==> config.mk <==
export PLATFORM = asap7
export DESIGN_NAME = dpram_fifo_ctrl
export DESIGN_NICKNAME = d
export VERILOG_FILES = /design/src/rtl/dpram_fifo_ctrl.sv
export SDC_FILE = /design/constraint.sdc
export NUM_CORES = 1
export LEC_CHECK = 0
export BUFFER_PORTS_ARGS = -buffer_cell BUFx2_ASAP7_75t_R
export CORE_UTILIZATION = 55
export CORNER = BC
export CTS_CLUSTER_DIAMETER = 8
export DETAILED_ROUTE_END_ITERATION = 6
export HOLD_SLACK_MARGIN = 15.0
export PLACE_DENSITY = 0.82
export SETUP_SLACK_MARGIN = 50.0
export SLEW_MARGIN = 25
export SYNTH_ARGS = -nofsm -noshare
export SYNTH_HDL_FRONTEND = slang
export SYNTH_SLANG_ARGS = --single-unit
==> constraint.sdc <==
# times in ps, capacitances in fF
create_clock -name clk -period 773 [get_ports clk]
set_clock_uncertainty 15 [all_clocks]
set_input_delay 115.95 -clock clk [delete_from_list [all_inputs] [get_ports clk]]
set_output_delay 115.95 -clock clk [all_outputs]
set_load 5 [all_outputs]
==> src/rtl/dpram_fifo_ctrl.sv <==
// First-word-fall-through stream FIFO controller driving a dual-port RAM (A = write, B = read).
// Latency: write at cycle t is visible on rd_valid/rd_data at t+3; 1 word/cycle sustained both sides.
// Backpressure: wr_ready drops when RAM holds WORDS words; rd_ready low stalls reads and fills the 2-entry output buffer.
// Optional high-water mark output (hwm, hwm_clr) enabled by defining DPRAM_FIFO_CTRL_HWM_EN.
module dpram_fifo_ctrl #(
    parameter int DEPTH = 10,
    parameter int WIDTH = 32,
    parameter int WORDS = 1024
) (
    input  logic             clk,
    input  logic             reset,
    input  logic             wr_valid,
    output logic             wr_ready,
    input  logic [WIDTH-1:0] wr_data,
    output logic             rd_valid,
    input  logic             rd_ready,
    output logic [WIDTH-1:0] rd_data,
    output logic [31:0]      count,
    output logic             ram_we,
    output logic             ram_oe,
    output logic [31:0]      ram_address,
    output logic [WIDTH-1:0] ram_din,
    output logic             ram_we_b,
    output logic             ram_oe_b,
    output logic [31:0]      ram_address_b,
    input  logic [WIDTH-1:0] ram_dout_b
`ifdef DPRAM_FIFO_CTRL_HWM_EN
    ,
    input  logic             hwm_clr,
    output logic [31:0]      hwm
`endif
);

    localparam logic [DEPTH-1:0] LAST    = DEPTH'(WORDS - 1);
    localparam logic [31:0]      WORDS_W = 32'(WORDS);

    logic [DEPTH-1:0] wptr;
    logic [DEPTH-1:0] rptr;
    logic [31:0]      ram_cnt;
    logic             inflight;
    logic [1:0]       buf_cnt;
    logic [WIDTH-1:0] buf0;
    logic [WIDTH-1:0] buf1;

    logic             wr_fire;
    logic             pop;
    logic             issue;
    logic [1:0]       kept;

    assign wr_ready = reset && (ram_cnt < WORDS_W);
    assign wr_fire  = wr_valid && wr_ready;
    assign rd_valid = (buf_cnt != 2'd0);
    assign pop      = rd_valid && rd_ready;
    assign kept     = buf_cnt - {1'b0, pop};
    // Issue only if the buffer can still take the word when it returns next cycle.
    assign issue    = reset && (ram_cnt != 32'd0) && ((kept + {1'b0, inflight}) < 2'd2);

    assign rd_data       = buf0;
    assign count         = ram_cnt + 32'(inflight) + 32'(buf_cnt);
    assign ram_we        = wr_fire;
    assign ram_oe        = 1'b0;
    assign ram_address   = 32'(wptr);
    assign ram_din       = wr_data;
    assign ram_we_b      = 1'b0;
    assign ram_oe_b      = issue;
    assign ram_address_b = 32'(rptr);

    always_ff @(posedge clk or negedge reset) begin
        if (!reset) begin
            wptr     <= '0;
            rptr     <= '0;
            ram_cnt  <= 32'd0;
            inflight <= 1'b0;
            buf_cnt  <= 2'd0;
        end else begin
            if (wr_fire) wptr <= (wptr == LAST) ? '0 : wptr + 1'b1;
            if (issue)   rptr <= (rptr == LAST) ? '0 : rptr + 1'b1;
            ram_cnt  <= ram_cnt + 32'(wr_fire) - 32'(issue);
            inflight <= issue;
            buf_cnt  <= kept + {1'b0, inflight};
        end
    end

    // Head register only changes on a shift or a returning word, so it holds its value when empty.
    always_ff @(posedge clk or negedge reset) begin
        if (!reset) begin
            buf0 <= '0;
            buf1 <= '0;
        end else begin
            if (pop && (buf_cnt == 2'd2)) buf0 <= buf1;
            if (inflight) begin
                if (kept == 2'd0) buf0 <= ram_dout_b;
                else              buf1 <= ram_dout_b;
            end
        end
    end

`ifdef DPRAM_FIFO_CTRL_HWM_EN
    always_ff @(posedge clk or negedge reset) begin
        if (!reset)           hwm <= 32'd0;
        else if (hwm_clr)     hwm <= 32'd0;
        else if (count > hwm) hwm <= count;
    end
`endif

endmodule

# After elaboration in Yosys (flattened, before gate mapping)
# Cells that the tools add are included.
word_totals:
  input_bits: 68
  register_bits: 119
op_classes:
  n_reduce_logical: 10
  order_cmp: 2
  bitwise_logic: 1
  n_eq_ne: 3
  n_mux: 5
  add_sub_neg: 8
ops:
  columns: ["operator", "count"]
  rows:
  - ["$mux 32", 3]
  - ["$add 32x1->32", 2]
  - ["$add 32x2->32", 1]
  - ["$lt 32x11->1 const B", 1]
  - ["$reduce_bool 32->1", 1]
  - ["$sub 32x1->32", 1]
  - ["$add 10x1->10 const B", 2]
  - ["$eq 10x10->1 const B", 2]
  - ["$mux 10", 2]
  - ["$logic_and 1x1->1", 6]
  - ["$add 2x1->2", 1]
  - ["$eq 2x2->1 const B", 1]
  - ["$logic_not 2->1", 1]
  - ["$lt 2x2->1 const B", 1]
  - ["$reduce_and 2->1", 1]
  - ["$reduce_bool 2->1", 1]
  - ["$sub 2x1->2", 1]
  - ["$not 1->1", 1]

# Depth between registers and ports, before layout
# Gate-level depths: netlist of run 1.
depth:
  depth_word: 7
  ltp_mapped: 16
  ltp_nobuf: 15

# Worst setup path after synthesis of run 1
# No wires, ideal clock.
synth_timing:
  kind: "reg2out"
  start: "reg ram_cnt[0]"
  end: "out count[27]"
  t_arrival_ps: 391.5
  path_slack_ps: 250.5
  stages_incl_launch_ff: 13
  required_ps: 642.0
  cell_sequence: "DFFASRHQNx1 -> INVx1 -> FAx1 -> INVx1 -> FAx1 -> OR5x1 -> OR5x1 -> OR3x1 -> OR5x1 -> OR2x2 -> OR3x1 -> OR2x2 -> XOR2x2"
synth_via:
  elab_chain_len: 2
synth_rtl:
  columns: ["item", "line", "text"]
  rows:
  - ["start, declared", "39", "logic [31:0] ram_cnt;"]
  - ["start signal, assigned", "78", "ram_cnt <= ram_cnt + 32'(wr_fire) - 32'(issue);"]
  - ["$add 32x1->32", "59", "assign count = ram_cnt + 32'(inflight) + 32'(buf_cnt);"]
  - ["$add 32x2->32", "59", null]
  - ["end, declared", "18", "output logic [31:0] count,"]
# No other way between the ends.

# Final worst setup path of run 1
layout_timing:
  start: "reg inflight"
  end: "out count[28]"
layout_via:
  elab_chain_len: 2
layout_rtl:
  columns: ["item", "line", "text"]
  rows:
  - ["start, declared", "40", "logic inflight;"]
  - ["start signal, assigned", "79", "inflight <= issue;"]
  - ["$add 32x1->32", "59", null]
  - ["$add 32x2->32", "59", null]
# No other way between the ends.

==> results of run 1 <==
## path summary, 6_finish.rpt
| check | slack, ps | end | cells past startpoint |
|---|---|---|---|
| worst max-delay path | 137 | count[28] | 14 |
| worst min-delay path | 35 | rd_data[13]$_DFF_PN0_ | 2 |
| worst max register to register | 293 | ram_cnt[30]$_DFF_PN0_ | 13 |
| worst min register to register | 35 | rd_data[13]$_DFF_PN0_ | 2 |
| max in group asynchronous | 580 | buf1[10]$_DFFE_PN0P_ | 2 |
| min in group asynchronous | 45 | inflight$_DFF_PN0_ | 1 |
## layer usage
layer	track usage	wire [um]	up-vias
M1	-	-	2845
M2	0.236	796	4221
M3	0.183	1000	588
M4	0.0351	272	164
M5	0.0348	109	18
M6	0.00216	2	0
M7	0	0	-
## cell type report
| class | count | area (um^2) |
|---|---|---|
| Clock buffer | 21 | 4.18 |
| Clock inverter | 11 | 1.43 |
| Inverter | 103 | 4.51 |
| Sequential cell | 119 | 45.1 |
| Timing Repair Buffer | 125 | 9.21 |
| Fill cell | 1066 | 71.0 |
| Tie cell | 165 | 7.22 |
| Multi-Input combinational cell | 480 | 53.7 |
| Tap cell | 104 | 3.03 |
## report_power, final
part	internal, mW	total [mW]	switching [mW]
combinational	0.348	0.715	0.368
clock	0.160	0.269	0.109
sequential	0.355	0.462	0.106
total	0.863	1.45	0.583
## through the flow
step | worst slack [ps] | hold WS [ps] | cell area [um^2]
floorplan | 251 | 35.4 | 119
global placement | 209 | 34.4 | 123
detailed placement | 204 | 34.4 | 123
CTS | 138 | 35.0 | 128
global route | 117 | 35.9 | 128
finish | 137 | 34.6 | 128
## registers in the layout, indices dropped and copies added (netlist names)
signal and count:
wptr 10, rptr 10, inflight 1, buf_cnt 2, ram_cnt 32, buf1 32, rd_data 32
## worst max-delay path, stage by stage, from the launching register on
cell                     delay (ps)
DFFASRHQNx1_ASAP7_75t_R          59
INVx1_ASAP7_75t_R                26
FAx1_ASAP7_75t_R                 20
INVx1_ASAP7_75t_R                14
FAx1_ASAP7_75t_R                 28
OR5x1_ASAP7_75t_R                42
OR5x1_ASAP7_75t_R                47
OR3x1_ASAP7_75t_R                30
OR5x1_ASAP7_75t_R                47
OR2x2_ASAP7_75t_R                28
OR3x1_ASAP7_75t_R                27
OR2x2_ASAP7_75t_R                22
OAI21x1_ASAP7_75t_R              11
AND2x4_ASAP7_75t_R               17
BUFx2_ASAP7_75t_R                18
## logic make-up (layout without fill, tap and decap cells)
family                   after synthesis  count (layout)
AND/OR/NAND/NOR                      245             245
buffers and inverters                222             260
AO/OA/AOI/OAI                        143             143
flip-flops                           119             119
XOR/XNOR                              89              89
adder cells (fa/ha/maj)                3               3
other                                  2             165
## layout by cell type (no fill, tap or decap), types with 13 or more instances in the layout
cell type,n
AND2x2_ASAP7_75t_R,35
AND3x1_ASAP7_75t_R,18
AND4x1_ASAP7_75t_R,17
AO21x1_ASAP7_75t_R,54
AO221x1_ASAP7_75t_R,37
BUFx10_ASAP7_75t_R,16
BUFx2_ASAP7_75t_R,122
DFFASRHQNx1_ASAP7_75t_R,119
INVx1_ASAP7_75t_R,103
NAND2x1_ASAP7_75t_R,17
NOR2x1_ASAP7_75t_R,80
OA21x2_ASAP7_75t_R,18
OAI21x1_ASAP7_75t_R,15
OR2x2_ASAP7_75t_R,20
OR3x1_ASAP7_75t_R,29
OR4x1_ASAP7_75t_R,13
TIEHIx1_ASAP7_75t_R,119
TIELOx1_ASAP7_75t_R,46
XNOR2x2_ASAP7_75t_R,76
XOR2x2_ASAP7_75t_R,13
## synthesized netlist by cell type, drive strengths merged, types with 18 or more instances
cell type and count:
AND2 36, AND3 18, AO21 54, AO221 37, BUF 119, DFFASRHQN 119, INV 103, NOR2 81
OA21 18, OR2 20, OR3 29, XNOR2 76
==> flow_summary.html, run 1 <==
<table>
<tr><th>Metric</th><th>Value</th></tr>
<tr><th colspan="2">Power and ir drop</th></tr>
<tr><td>Power per unit of standard cell area</td><td>11300 nW/um^2</td></tr>
<tr><td>Overall power after layout</td><td>1.45 mW</td></tr>
<tr><td>Worst VDD drop</td><td>0.00281 V</td></tr>
<tr><td>Leak pwr</td><td>67.2 nW</td></tr>
<tr><th colspan="2">Critical path</th></tr>
<tr><td>Required time of the critical path</td><td>642 ps</td></tr>
<tr><td>Data arrival at the endpoint of the critical path</td><td>505 ps</td></tr>
<tr><td>Endpoint class of the critical path</td><td>output pin</td></tr>
<tr><td>Crit Path Category</td><td>reg -&gt; out</td></tr>
<tr><td>Type of element launching the critical path</td><td>flip-flop</td></tr>
<tr><td>Critical R2R Launch</td><td>ram_cnt[14]$_DFF_PN0_</td></tr>
<tr><td>Largest driver fanout on the critical path</td><td>6</td></tr>
<tr><td>Launch point of the worst path</td><td>inflight$_DFF_PN0_</td></tr>
<tr><th colspan="2">Place</th></tr>
<tr><td>Dpl cells</td><td>1096</td></tr>
<tr><td>Placed wire-length estimate</td><td>1580 um</td></tr>
<tr><td>Count of port buffers added during placement</td><td>123</td></tr>
<tr><td>Final weighted congestion in routability-driven placement</td><td>0.590</td></tr>
<tr><th colspan="2">Synthesis</th></tr>
<tr><td>Syn Inst Count</td><td>823</td></tr>
<tr><td>Share of the synthesized area in compound gates (AO/OA/AOI/OAI)</td><td>0.145</td></tr>
<tr><td>Sequential area share after synthesis</td><td>0.402</td></tr>
<tr><td>Top cell type by total area after synthesis</td><td>DFFASRHQNx1_ASAP7_75t_R</td></tr>
<tr><td>Fraction of synthesis flops using an asynchronous set or reset pin</td><td>1.00</td></tr>
<tr><td>Flip-flop cell with the highest count after synthesis</td><td>DFFASRHQNx1_ASAP7_75t_R</td></tr>
<tr><td>Synth unique cells</td><td>34</td></tr>
<tr><td>Netlist area before placement</td><td>112 um^2</td></tr>
<tr><td>Average footprint of a synthesized cell</td><td>0.136 um^2</td></tr>
<tr><td>Flip-flop and latch count after synthesis</td><td>119</td></tr>
<tr><td>Main combinational cell family by area after synthesis</td><td>simple AND/OR/NAND/NOR gates</td></tr>
<tr><td>Synthesized-area fraction occupied by and/or/nand/nor cells</td><td>0.200</td></tr>
<tr><td>Fraction of synthesized cell area in xor and xnor cells</td><td>0.127</td></tr>
<tr><td>Arithmetic-cell share of the synthesized area counting full adders, half adders and majority gates</td><td>0.00546</td></tr>
<tr><td>Yosys warnings</td><td>1</td></tr>
<tr><td>Share of the synthesized area in the top cell type</td><td>0.402</td></tr>
<tr><td>Leading post-synthesis cells by cell area</td><td>DFFASRHQNx1_ASAP7_75t_R 40%, XNOR2x2_ASAP7_75t_R 11%, BUFx2_ASAP7_75t_R 7.4%</td></tr>
<tr><th colspan="2">Min path</th></tr>
<tr><td>Launch instance of the worst min-delay path</td><td>rd_data[13]$_DFF_PN0_</td></tr>
<tr><td>Worst hold-check path type</td><td>reg -&gt; reg</td></tr>
<tr><th colspan="2">Detailed routing</th></tr>
<tr><td>Detailed Route Iter0 Violations</td><td>291</td></tr>
<tr><td>Number of routed nets with antenna violations</td><td>0</td></tr>
<tr><td>Total via count after detailed routing</td><td>7836</td></tr>
<tr><td>DRC viols</td><td>0</td></tr>
<tr><td>Initial DRT Pass Iterations</td><td>4</td></tr>
<tr><td>Vias per std cell</td><td>6.95</td></tr>
<tr><td>Average wire per standard cell</td><td>1.93 um</td></tr>
<tr><td>Routed wire length</td><td>2180 um</td></tr>
<tr><th colspan="2">Cells and area</th></tr>
<tr><td>Fraction of final layout cells sized beyond drive strength 1</td><td>0.321</td></tr>
<tr><td>Layout Utilization</td><td>0.644</td></tr>
<tr><td>Antenna diode count</td><td>0</td></tr>
<tr><td>Final net count</td><td>1082</td></tr>
<tr><td>Syn-to-layout area delta</td><td>14.5%</td></tr>
<tr><td>Final non-filler cell total</td><td>1128</td></tr>
<tr><th colspan="2">Die</th></tr>
<tr><td>Chip Height</td><td>16.3 um</td></tr>
<tr><td>Initial Util</td><td>0.562</td></tr>
<tr><td>Total Die Area</td><td>265 um^2</td></tr>
<tr><td>Cell Rows</td><td>52</td></tr>
<tr><td>Placeable core region</td><td>199 um^2</td></tr>
<tr><td>Die Width</td><td>16.3 um</td></tr>
<tr><td>Top Ports</td><td>234</td></tr>
<tr><th colspan="2">Timing</th></tr>
<tr><td>Share of the cycle needed by the critical path after routing</td><td>0.823</td></tr>
<tr><td>Final setup TNS</td><td>0 ps</td></tr>
<tr><td>Final critical path time including I/O delays and setup</td><td>636 ps</td></tr>
<tr><td>Number of failing hold endpoints at the final stage</td><td>0</td></tr>
<tr><td>Number of max-slew violations in the final report</td><td>0</td></tr>
<tr><td>Max Fclk</td><td>1.57 GHz</td></tr>
<tr><td>Setup violation total in the final timing report</td><td>0</td></tr>
<tr><td>Tightest slew margin relative to the limit</td><td>0.155</td></tr>
<tr><td>Unrepaired setup endpoints after global routing</td><td>false</td></tr>
<tr><td>Least-Margin Pin Slew</td><td>270 ps</td></tr>
<tr><th colspan="2">Clock network</th></tr>
<tr><td>Total clock sinks</td><td>119</td></tr>
<tr><td>Maximum buffer depth of the clock tree</td><td>2</td></tr>
<tr><td>Clock buffers created by TritonCTS</td><td>17</td></tr>
<tr><td>CTS root buffer</td><td>BUFx4_ASAP7_75t_R</td></tr>
<tr><td>Clock slew at reported path FFs</td><td>12 ps</td></tr>
<tr><td>Count of cells resized by post-cts repair</td><td>0</td></tr>
<tr><td>Buffers inserted during post-CTS setup optimization</td><td>0</td></tr>
<tr><td>H-Tree Level Count</td><td>4</td></tr>
<tr><td>Clock latency of the later-clocked register in the worst-skew pair</td><td>62 ps</td></tr>
<tr><td>TritonCTS clock tree</td><td>built</td></tr>
<tr><td>Cts hold-fix bufs</td><td>0</td></tr>
<tr><th colspan="2">Global routing</th></tr>
<tr><td>Total global-route track usage</td><td>0.0992</td></tr>
<tr><td>Gr ovfl total</td><td>0</td></tr>
<tr><td>Global-route wire length before repair</td><td>3430 um</td></tr>
<tr><td>Vias in the first global route</td><td>7015</td></tr>
<tr><td>Maximum number of pins on one net before global-route repair</td><td>104</td></tr>
<tr><th colspan="2">Outcome</th></tr>
<tr><td>Result of the run</td><td>finished clean</td></tr>
<tr><th colspan="2">Flow run</th></tr>
<tr><td>Max capacitance violation total</td><td>0</td></tr>
</table>
(Power assumes the default switching activity.)
==> run 2: changes to the inputs <==
--- a/config.mk
+++ b/config.mk
@@ -6,12 +6,12 @@
 export NUM_CORES = 1
 export LEC_CHECK = 0
 export BUFFER_PORTS_ARGS = -buffer_cell BUFx2_ASAP7_75t_R
-export CORE_UTILIZATION = 55
+export CORE_UTILIZATION = 49
 export CORNER = BC
 export CTS_CLUSTER_DIAMETER = 8
 export DETAILED_ROUTE_END_ITERATION = 6
 export HOLD_SLACK_MARGIN = 15.0
-export PLACE_DENSITY = 0.82
+export PLACE_DENSITY = 0.78
 export SETUP_SLACK_MARGIN = 50.0
 export SLEW_MARGIN = 25
 export SYNTH_ARGS = -nofsm -noshare
==> constraint.sdc (replaced) <==
# times in ps, capacitances in fF
create_clock -name clk -period 580 [get_ports clk]
set_clock_uncertainty 15 [all_clocks]
set_input_delay 87 -clock clk [delete_from_list [all_inputs] [get_ports clk]]
set_output_delay 87 -clock clk [all_outputs]
set_load 5 [all_outputs]
==> run 2 against run 1 <==
Against the previous run:
- design area increased by 2.6%
- register-to-register slack got worse by 190 ps
- setup slack got worse by 77 ps
- critical path type unchanged
==> flow_summary.html, run 2 (synthesis results as in run 1) <==
<table>
<tr><th>Metric</th><th>Value</th></tr>
<tr><th colspan="2">Outcome</th></tr>
<tr><td>Result of the run</td><td>finished clean</td></tr>
<tr><th colspan="2">Cells and area</th></tr>
<tr><td>Area taken by flip-flops and latches</td><td>45.1 um^2 (unchanged)</td></tr>
<tr><td>Total area of multi-input combinational cells</td><td>53.7 um^2 (unchanged)</td></tr>
<tr><td>Antenna diode count</td><td>0 (unchanged)</td></tr>
<tr><td>Most common cell after layout, fill and taps aside</td><td>BUFx2_ASAP7_75t_R</td></tr>
<tr><td>Final net count</td><td>1107 (+2.3%)</td></tr>
<tr><td>Commonest cells after routing, fill and taps aside</td><td>121 x BUFx2_ASAP7_75t_R, 119 x DFFASRHQNx1_ASAP7_75t_R, 119 x TIEHIx1_ASAP7_75t_R</td></tr>
<tr><td>Fraction of final layout cells sized beyond drive strength 1</td><td>0.340 (+0.0190)</td></tr>
<tr><td>Syn-to-layout area delta</td><td>17.5%</td></tr>
<tr><td>FILL cells</td><td>1212 (+14%)</td></tr>
<tr><th colspan="2">Clock network</th></tr>
<tr><td>Clock buffers created by TritonCTS</td><td>17 (unchanged)</td></tr>
<tr><td>Clock latency of the later-clocked register in the worst-skew pair</td><td>62 ps (about the same)</td></tr>
<tr><td>Clock slew at reported path FFs</td><td>13 ps (about the same)</td></tr>
<tr><td>TritonCTS clock tree</td><td>built</td></tr>
<tr><td>Maximum buffer depth of the clock tree</td><td>2 (unchanged)</td></tr>
<tr><td>H-Tree Level Count</td><td>4 (unchanged)</td></tr>
<tr><td>CTS root buffer</td><td>BUFx4_ASAP7_75t_R</td></tr>
<tr><td>Total clock sinks</td><td>119 (unchanged)</td></tr>
<tr><th colspan="2">Detailed routing</th></tr>
<tr><td>Number of routed nets with antenna violations</td><td>0 (unchanged)</td></tr>
<tr><td>Routed wire length</td><td>2250 um (+3.3%)</td></tr>
<tr><td>Detailed Route Iter0 Violations</td><td>172 (-41%)</td></tr>
<tr><td>Vias per std cell</td><td>6.88 (-1.0%)</td></tr>
<tr><td>Total via count after detailed routing</td><td>7971 (+1.7%)</td></tr>
<tr><td>Initial DRT Pass Iterations</td><td>6 (+2)</td></tr>
<tr><td>DRC viols</td><td>0 (unchanged)</td></tr>
<tr><td>Average wire per standard cell</td><td>1.94 um (+0.58%)</td></tr>
<tr><th colspan="2">Place</th></tr>
<tr><td>Post-placement worst setup slack</td><td>41.2 ps (-163 ps)</td></tr>
<tr><td>Placed wire-length estimate</td><td>1610 um (+1.9%)</td></tr>
<tr><td>Count of port buffers added during placement</td><td>123 (unchanged)</td></tr>
<tr><td>Final weighted congestion in routability-driven placement</td><td>0.554 (-6.0%)</td></tr>
<tr><th colspan="2">Timing</th></tr>
<tr><td>Number of failing hold endpoints at the final stage</td><td>0 (unchanged)</td></tr>
<tr><td>Least setup slack across all paths after layout</td><td>60.0 ps (-77.1 ps)</td></tr>
<tr><td>Max Fclk</td><td>1.92 GHz</td></tr>
<tr><td>Unrepaired setup endpoints after global routing</td><td>true</td></tr>
<tr><td>Setup violation total in the final timing report</td><td>0 (unchanged)</td></tr>
<tr><td>Share of the cycle needed by the critical path after routing</td><td>0.896</td></tr>
<tr><td>Number of max-slew violations in the final report</td><td>0 (unchanged)</td></tr>
<tr><td>Final setup TNS</td><td>0 ps (unchanged)</td></tr>
<tr><td>Least-Margin Pin Slew</td><td>260 ps (-10.3 ps)</td></tr>
<tr><td>Final critical path time including I/O delays and setup</td><td>520 ps</td></tr>
<tr><td>Tightest slew margin relative to the limit</td><td>0.187 (+0.0321)</td></tr>
<tr><th colspan="2">Global routing</th></tr>
<tr><td>Total global-route track usage</td><td>0.0920 (-0.00719)</td></tr>
<tr><td>Vias in the first global route</td><td>7222 (+3.0%)</td></tr>
<tr><td>Maximum number of pins on one net before global-route repair</td><td>102 (-1.9%)</td></tr>
<tr><td>Gr ovfl total</td><td>0 (unchanged)</td></tr>
<tr><td>Global-route wire length before repair</td><td>3570 um (+3.9%)</td></tr>
<tr><th colspan="2">Power and ir drop</th></tr>
<tr><td>Sequential Power Share</td><td>0.311 (-0.008)</td></tr>
<tr><td>Worst VDD drop</td><td>0.00422 V (+50%)</td></tr>
<tr><td>Part of the total power dissipated in the clock network</td><td>0.179 (-0.007)</td></tr>
<tr><td>Leak pwr</td><td>70.3 nW (+4.5%)</td></tr>
<tr><td>Combinational cell fraction of total power</td><td>0.509 (+0.014)</td></tr>
<tr><td>Power per unit of standard cell area</td><td>14700 nW/um^2 (+31%)</td></tr>
<tr><td>Cell Int Power</td><td>1.14 mW (+32%)</td></tr>
<tr><td>NetSw</td><td>0.801 mW (+37%)</td></tr>
<tr><td>Switching fraction of total power</td><td>0.413 (+0.00972)</td></tr>
<tr><th colspan="2">Die</th></tr>
<tr><td>Total Die Area</td><td>293 um^2 (+11%)</td></tr>
<tr><td>Cell Rows</td><td>55 (+5.8%)</td></tr>
<tr><td>Placeable core region</td><td>224 um^2 (+12%)</td></tr>
<tr><td>Chip Height</td><td>17.1 um (+5.2%)</td></tr>
<tr><td>Initial Util</td><td>0.501 (-0.0612)</td></tr>
<tr><td>Top Ports</td><td>234 (unchanged)</td></tr>
<tr><td>Die Width</td><td>17.1 um (+5.2%)</td></tr>
<tr><th colspan="2">Critical path</th></tr>
<tr><td>Type of element launching the critical path</td><td>flip-flop</td></tr>
<tr><td>Required time of the critical path</td><td>478 ps (-164 ps)</td></tr>
<tr><td>Reg2Reg Setup Slack</td><td>101 ps (-191 ps)</td></tr>
<tr><td>Data arrival at the endpoint of the critical path</td><td>418 ps (-87 ps)</td></tr>
<tr><td>Crit Path Category</td><td>reg -&gt; out</td></tr>
<tr><td>Largest driver fanout on the critical path</td><td>6 (unchanged)</td></tr>
<tr><td>Endpoint class of the critical path</td><td>output pin</td></tr>
<tr><th colspan="2">Flow run</th></tr>
<tr><td>Max capacitance violation total</td><td>0 (unchanged)</td></tr>
<tr><th colspan="2">Min path</th></tr>
<tr><td>Worst hold-check path type</td><td>in -&gt; reg</td></tr>
</table>
run 2: path summary, 6_finish.rpt:
| path | startpoint | to | cells after the start |
|---|---|---|---|
| max reg2reg | ram_cnt[20]$_DFF_PN0_ | ram_cnt[30]$_DFF_PN0_ | 15 |
| min reg2reg | rd_data[15]$_DFF_PN0_ | rd_data[15]$_DFF_PN0_ | 2 |
| max | buf_cnt[1]$_DFF_PN0_ | count[28] | 12 |
| min in group asynchronous | reset | wptr[2]$_DFFE_PN0P_ | 2 |
| max in group asynchronous | reset | rd_data[10]$_DFF_PN0_ | 3 |
| min | ram_dout_b[16] | buf1[16]$_DFFE_PN0P_ | 2 |
run 2: metrics by stage:
| stage | cell area (um^2) | utilization | instances | power [mW] | hold slack (ps) |
|---|---|---|---|---|---|
| 6_report | 132 | 0.589 | 1159 | 1.94 | 22.7 |
| 5_1_grt | 132 | 0.589 | 1159 | 2.00 | 20.5 |
| 4_1_cts | 130 | 0.583 | 1146 | 1.94 | 16.6 |
| 3_5_place_dp | 123 | 0.550 | 1103 | 1.57 | 34.5 |
| 3_3_place_gp | 123 | 0.550 | 1103 | 1.56 | 34.5 |
| 2_1_floorplan | 119 | - | 986 | 1.43 | 35.4 |
run 2: per-layer routing:
| layer | global-route usage | routed length, um | up-vias |
|---|---|---|---|
| M6 | 0.00190 | 2 | 0 |
| M1 | - | - | 2894 |
| M4 | 0.0312 | 260 | 176 |
| M2 | 0.215 | 831 | 4275 |
| M5 | 0.0284 | 101 | 20 |
| M7 | 0 | 0 | - |
| M3 | 0.177 | 1060 | 606 |
run 2: layout make-up:
class	count	share of cell area
inverters	103	0.0345
well taps	110	0.0243
tie cells	165	0.0548
clock buffers	17	0.0256
multi-input cells	480	0.407
repair buffers	150	0.0875
flip-flops and latches	119	0.342
clock inverters	15	0.0234
run 2: worst max-delay path, cell delays in order (launching register included):
cell,delay [ps]
DFFASRHQNx1_ASAP7_75t_R,57
INVx1_ASAP7_75t_R,24
FAx1_ASAP7_75t_R,24
OR5x1_ASAP7_75t_R,37
OR5x1_ASAP7_75t_R,35
OR3x1_ASAP7_75t_R,26
OR5x1_ASAP7_75t_R,40
OR2x2_ASAP7_75t_R,24
OR3x1_ASAP7_75t_R,25
OR2x2_ASAP7_75t_R,21
OAI21x1_ASAP7_75t_R,10
AND2x4_ASAP7_75t_R,16
BUFx6f_ASAP7_75t_R,13
run 2: repair_timing:
action / in CTS / in global routing
setup buffers: 11 / 12
resized for setup: 5 / 4
pin swaps: 7 / 12
endpoints found under the hold margin: 0 / 2
hold buffers: 0 / 1
setup endpoints to repair: 12 / 3
run 2: power by group through the flow:
stage                     clock, mW  sequential, mW  combinational (mW)
after floorplan                   0           0.560               0.868
after global placement            0           0.615               0.946
after detailed placement          0           0.617               0.952
after CTS                     0.351           0.604               0.982
after global routing          0.361           0.613                1.03
final                         0.348           0.603               0.988
==> run 3: changes to the inputs <==
--- a/config.mk
+++ b/config.mk
@@ -5,13 +5,14 @@
 export SDC_FILE = /design/constraint.sdc
 export NUM_CORES = 1
 export LEC_CHECK = 0
+export ABC_AREA = 1
 export BUFFER_PORTS_ARGS = -buffer_cell BUFx2_ASAP7_75t_R
-export CORE_UTILIZATION = 49
+export CORE_UTILIZATION = 50
 export CORNER = BC
 export CTS_CLUSTER_DIAMETER = 8
 export DETAILED_ROUTE_END_ITERATION = 6
 export HOLD_SLACK_MARGIN = 15.0
-export PLACE_DENSITY = 0.78
+export PLACE_DENSITY = 0.79
 export SETUP_SLACK_MARGIN = 50.0
 export SLEW_MARGIN = 25
 export SYNTH_ARGS = -nofsm -noshare
==> run 3 against run 2 <==
Against the previous run:
- clock power is 1% lower
- wire length hardly changed
- design area is 0.99% higher
- cell count is 5.5% higher
- critical endpoint is now count[29]
- largest power group unchanged
- highest routed layer unchanged
==> flow_summary.html, run 3 <==
<table>
<tr><th>Metric</th><th>Value</th></tr>
<tr><th colspan="2">Die</th></tr>
<tr><td>Chip Height</td><td>17.2 um (+0.52%)</td></tr>
<tr><td>Initial Util</td><td>0.505 (+0.00337)</td></tr>
<tr><td>Placeable core region</td><td>229 um^2 (+2.5%)</td></tr>
<tr><td>Die Width</td><td>17.2 um (+0.52%)</td></tr>
<tr><td>Total Die Area</td><td>296 um^2 (+1.0%)</td></tr>
<tr><td>Top Ports</td><td>234 (unchanged)</td></tr>
<tr><td>Cell Rows</td><td>56 (+1.8%)</td></tr>
<tr><th colspan="2">Global routing</th></tr>
<tr><td>Global-route wire length before repair</td><td>3570 um (about the same)</td></tr>
<tr><td>Gr ovfl total</td><td>0 (unchanged)</td></tr>
<tr><td>Vias in the first global route</td><td>7359 (+1.9%)</td></tr>
<tr><td>Total global-route track usage</td><td>0.0915 (-0.000462)</td></tr>
<tr><td>Maximum number of pins on one net before global-route repair</td><td>95 (-6.9%)</td></tr>
<tr><th colspan="2">Cells and area</th></tr>
<tr><td>Fraction of final layout cells sized beyond drive strength 1</td><td>0.317 (-0.0235)</td></tr>
<tr><td>Syn-to-layout area delta</td><td>14.9%</td></tr>
<tr><td>FILL cells</td><td>1268 (+4.6%)</td></tr>
<tr><td>Commonest cells after routing, fill and taps aside</td><td>151 x INVx1_ASAP7_75t_R, 123 x BUFx2_ASAP7_75t_R, 119 x DFFASRHQNx1_ASAP7_75t_R, 119 x TIEHIx1_ASAP7_75t_R, 80 x NOR2x1_ASAP7_75t_R</td></tr>
<tr><td>Final net count</td><td>1169 (+5.6%)</td></tr>
<tr><td>Most common cell after layout, fill and taps aside</td><td>INVx1_ASAP7_75t_R</td></tr>
<tr><td>Antenna diode count</td><td>0 (unchanged)</td></tr>
<tr><th colspan="2">Synthesis</th></tr>
<tr><td>Main combinational cell family by area after synthesis</td><td>simple AND/OR/NAND/NOR gates</td></tr>
<tr><td>Synth unique cells</td><td>33 (-2.9%)</td></tr>
<tr><td>Yosys warnings</td><td>1 (unchanged)</td></tr>
<tr><td>Netlist area before placement</td><td>116 um^2 (+3.2%)</td></tr>
<tr><td>Fraction of synthesis flops using an asynchronous set or reset pin</td><td>1.00 (unchanged)</td></tr>
<tr><td>Cell with the most instances after synthesis</td><td>INVx1_ASAP7_75t_R</td></tr>
<tr><td>Syn Inst Count</td><td>891 (+8.3%)</td></tr>
<tr><td>Top cell type by total area after synthesis</td><td>DFFASRHQNx1_ASAP7_75t_R</td></tr>
<tr><td>Leading post-synthesis cells by instance count</td><td>153 x INVx1_ASAP7_75t_R, 119 x DFFASRHQNx1_ASAP7_75t_R, 96 x BUFx2_ASAP7_75t_R</td></tr>
<tr><td>Share of the synthesized area in compound gates (AO/OA/AOI/OAI)</td><td>0.137 (-0.00834)</td></tr>
<tr><td>Flip-flop cell with the highest count after synthesis</td><td>DFFASRHQNx1_ASAP7_75t_R</td></tr>
<tr><td>Fraction of synthesized cell area in xor and xnor cells</td><td>0.121 (-0.00613)</td></tr>
<tr><td>Synthesized-area fraction occupied by and/or/nand/nor cells</td><td>0.217 (+0.0173)</td></tr>
<tr><td>Share of the synthesized area in the top cell type</td><td>0.390 (-0.0126)</td></tr>
<tr><td>Arithmetic-cell share of the synthesized area counting full adders, half adders and majority gates</td><td>0.00529 (-0.000171)</td></tr>
<tr><td>Leading post-synthesis cells by cell area</td><td>DFFASRHQNx1_ASAP7_75t_R 39%, XOR2x2_ASAP7_75t_R 9.0%, BUFx2_ASAP7_75t_R 6.0%</td></tr>
<tr><td>Flip-flop and latch count after synthesis</td><td>119 (unchanged)</td></tr>
<tr><td>Sequential area share after synthesis</td><td>0.390 (-0.0126)</td></tr>
<tr><td>Average footprint of a synthesized cell</td><td>0.130 um^2 (-4.6%)</td></tr>
<tr><th colspan="2">Power and ir drop</th></tr>
<tr><td>NetSw</td><td>1.12 mW (+40%)</td></tr>
<tr><td>Cell Int Power</td><td>1.42 mW (+25%)</td></tr>
<tr><td>Sequential Power Share</td><td>0.255 (-0.056)</td></tr>
<tr><td>Switching fraction of total power</td><td>0.441 (+0.0279)</td></tr>
<tr><td>Overall power after layout</td><td>2.54 mW (+31%)</td></tr>
<tr><td>Worst VDD drop</td><td>0.00433 V (+2.5%)</td></tr>
<tr><td>Part of the total power dissipated in the clock network</td><td>0.135 (-0.044)</td></tr>
<tr><td>Combinational cell fraction of total power</td><td>0.610 (+0.101)</td></tr>
<tr><td>Power per unit of standard cell area</td><td>19100 nW/um^2 (+30%)</td></tr>
<tr><td>Leak pwr</td><td>68.1 nW (-3.1%)</td></tr>
<tr><th colspan="2">Clock network</th></tr>
<tr><td>H-Tree Level Count</td><td>4 (unchanged)</td></tr>
<tr><td>Cts hold-fix bufs</td><td>0 (unchanged)</td></tr>
<tr><td>Clock latency of the later-clocked register in the worst-skew pair</td><td>62 ps (about the same)</td></tr>
<tr><td>TritonCTS clock tree</td><td>built</td></tr>
<tr><td>Total clock sinks</td><td>119 (unchanged)</td></tr>
<tr><td>CTS root buffer</td><td>BUFx4_ASAP7_75t_R</td></tr>
<tr><td>Maximum buffer depth of the clock tree</td><td>2 (unchanged)</td></tr>
<tr><td>Clock buffers created by TritonCTS</td><td>17 (unchanged)</td></tr>
<tr><td>Clock slew at reported path FFs</td><td>11 ps (about the same)</td></tr>
<tr><th colspan="2">Timing</th></tr>
<tr><td>Number of failing hold endpoints at the final stage</td><td>0 (unchanged)</td></tr>
<tr><td>Least-Margin Pin Slew</td><td>229 ps (-31.6 ps)</td></tr>
<tr><td>Unrepaired setup endpoints after global routing</td><td>false</td></tr>
<tr><td>Minimum hold slack</td><td>20.0 ps (-2.74 ps)</td></tr>
<tr><td>Tightest slew margin relative to the limit</td><td>0.286 (+0.0988)</td></tr>
<tr><td>Final setup TNS</td><td>0 ps (unchanged)</td></tr>
<tr><td>Setup violation total in the final timing report</td><td>0 (unchanged)</td></tr>
<tr><td>Max Fclk</td><td>1.96 GHz (+1.7%)</td></tr>
<tr><td>Final critical path time including I/O delays and setup</td><td>511 ps (-8.51 ps)</td></tr>
<tr><td>Share of the cycle needed by the critical path after routing</td><td>0.882 (-0.0147)</td></tr>
<tr><td>Number of max-slew violations in the final report</td><td>0 (unchanged)</td></tr>
<tr><th colspan="2">Critical path</th></tr>
<tr><td>Launch point of the worst path</td><td>ram_cnt[0]$_DFF_PN0_</td></tr>
<tr><td>Critical R2R Launch</td><td>inflight$_DFF_PN0_</td></tr>
<tr><td>Crit Path Category</td><td>reg -&gt; out</td></tr>
<tr><td>Largest driver fanout on the critical path</td><td>4 (-2)</td></tr>
<tr><td>Required time of the critical path</td><td>478 ps (about the same)</td></tr>
<tr><td>Endpoint class of the critical path</td><td>output pin</td></tr>
<tr><td>Length in cells of the worst reg-to-reg path</td><td>19 (+4)</td></tr>
<tr><td>Destination of the critical timing path</td><td>count[29]</td></tr>
<tr><td>Data arrival at the endpoint of the critical path</td><td>409 ps (-9 ps)</td></tr>
<tr><td>Destination of the worst register-to-register timing path</td><td>ram_cnt[28]$_DFF_PN0_</td></tr>
<tr><td>Reg2Reg Setup Slack</td><td>158 ps (+57 ps)</td></tr>
<tr><td>Type of element launching the critical path</td><td>flip-flop</td></tr>
<tr><th colspan="2">Detailed routing</th></tr>
<tr><td>Amount of wire on M4 after detailed routing</td><td>264 um (+1.5%)</td></tr>
<tr><td>Initial DRT Pass Iterations</td><td>4 (-2)</td></tr>
<tr><td>Number of routed nets with antenna violations</td><td>0 (unchanged)</td></tr>
<tr><td>Detailed Route Iter0 Violations</td><td>167 (-2.9%)</td></tr>
<tr><td>M2 layer wirelength in the final routing</td><td>803 um (-3.4%)</td></tr>
<tr><td>Average wire per standard cell</td><td>1.84 um (-5.3%)</td></tr>
<tr><td>Total via count after detailed routing</td><td>7883 (-1.1%)</td></tr>
<tr><td>Routed wire length</td><td>2250 um (about the same)</td></tr>
<tr><td>WL M3</td><td>1080 um (+1.9%)</td></tr>
<tr><td>Vias per std cell</td><td>6.45 (-6.3%)</td></tr>
<tr><td>DRC viols</td><td>0 (unchanged)</td></tr>
<tr><th colspan="2">Outcome</th></tr>
<tr><td>Result of the run</td><td>finished clean</td></tr>
<tr><th colspan="2">Min path</th></tr>
<tr><td>Worst hold-check path type</td><td>in -&gt; async</td></tr>
<tr><th colspan="2">Place</th></tr>
<tr><td>Final weighted congestion in routability-driven placement</td><td>0.562 (+1.4%)</td></tr>
<tr><td>Count of port buffers added during placement</td><td>123 (unchanged)</td></tr>
<tr><td>Placed wire-length estimate</td><td>1660 um (+3.0%)</td></tr>
<tr><th colspan="2">Flow run</th></tr>
<tr><td>Max capacitance violation total</td><td>0 (unchanged)</td></tr>
</table>
run 3: final cells by class:
type | count | area, um^2 | area share
clock buffer | 20 | 3.85 | 0.0289
clock inverter | 12 | 1.28 | 0.00964
inverter | 154 | 6.79 | 0.0511
multi-input combinational | 509 | 55.7 | 0.419
sequential | 119 | 45.1 | 0.339
tap | 112 | 3.27 | 0.0246
tie | 165 | 7.22 | 0.0543
timing repair buffer | 132 | 9.83 | 0.0739
run 3: critical path, stage by stage, from the launching register on:
cell                     delay, ps
DFFASRHQNx1_ASAP7_75t_R         46
INVx2_ASAP7_75t_R               16
FAx1_ASAP7_75t_R                15
INVx1_ASAP7_75t_R               14
FAx1_ASAP7_75t_R                21
NOR2x1_ASAP7_75t_R              20
AND2x2_ASAP7_75t_R              22
AND3x1_ASAP7_75t_R              21
AND3x1_ASAP7_75t_R              24
AND3x1_ASAP7_75t_R              26
AND3x2_ASAP7_75t_R              28
AND3x2_ASAP7_75t_R              28
AND2x2_ASAP7_75t_R              21
XOR2x2_ASAP7_75t_R              25
BUFx2_ASAP7_75t_R               19
run 3: what timing repair did:
| action | CTS | global route |
|---|---|---|
| gates cloned | 0 | 0 |
| setup buffers | 2 | 3 |
| pin swaps | 0 | 1 |
| setup endpoints to repair | 3 | 2 |
| gates resized for setup | 1 | 3 |
run 3: layer usage:
layer / vias to the layer above / track usage / part of all wire
M1: 2949 / - / -
M2: 4222 / 0.210 / 0.36
M3: 535 / 0.179 / 0.48
M4: 157 / 0.0315 / 0.12
M5: 20 / 0.0291 / 0.046
M6: 0 / 0.00210 / 0.00089
M7: - / 0 / 0
run 3: power by group through the flow:
stage	logic, mW	clock network (mW)	registers (mW)
after floorplan	1.38	0	0.612
after global placement	1.53	0	0.655
after detailed placement	1.53	0	0.657
after CTS	1.55	0.347	0.648
after global routing	1.61	0.358	0.657
final	1.55	0.343	0.647
run 3: logic make-up after synthesis:
family,count (synthesis)
AO/OA/AOI/OAI,145
XOR/XNOR,87
adder cells (fa/ha/maj),3
buffers and inverters,261
flip-flops,119
other,2
AND/OR/NAND/NOR,274
run 3: worst min path at each step:
stage          slack [ps]              endpoint                 from
6_report               20  ram_cnt[9]$_DFF_PN0_                reset
5_1_grt                20  ram_cnt[9]$_DFF_PN0_                reset
4_1_cts                20   rptr[1]$_DFFE_PN0P_                reset
3_5_place_dp           27   wptr[9]$_DFFE_PN0P_  wptr[9]$_DFFE_PN0P_
3_3_place_gp           26   wptr[9]$_DFFE_PN0P_  wptr[9]$_DFFE_PN0P_
2_1_floorplan          25   wptr[9]$_DFFE_PN0P_  wptr[9]$_DFFE_PN0P_
run 3: through the flow:
stage           util  std cells  setup WS, ps  cell area, um^2
3_3_place_gp   0.555       1186           106              127
2_1_floorplan      -       1054           114              123
3_5_place_dp   0.555       1186           101              127
5_1_grt        0.580       1223          51.6              133
6_report       0.580       1223          68.6              133
4_1_cts        0.578       1220          51.5              133
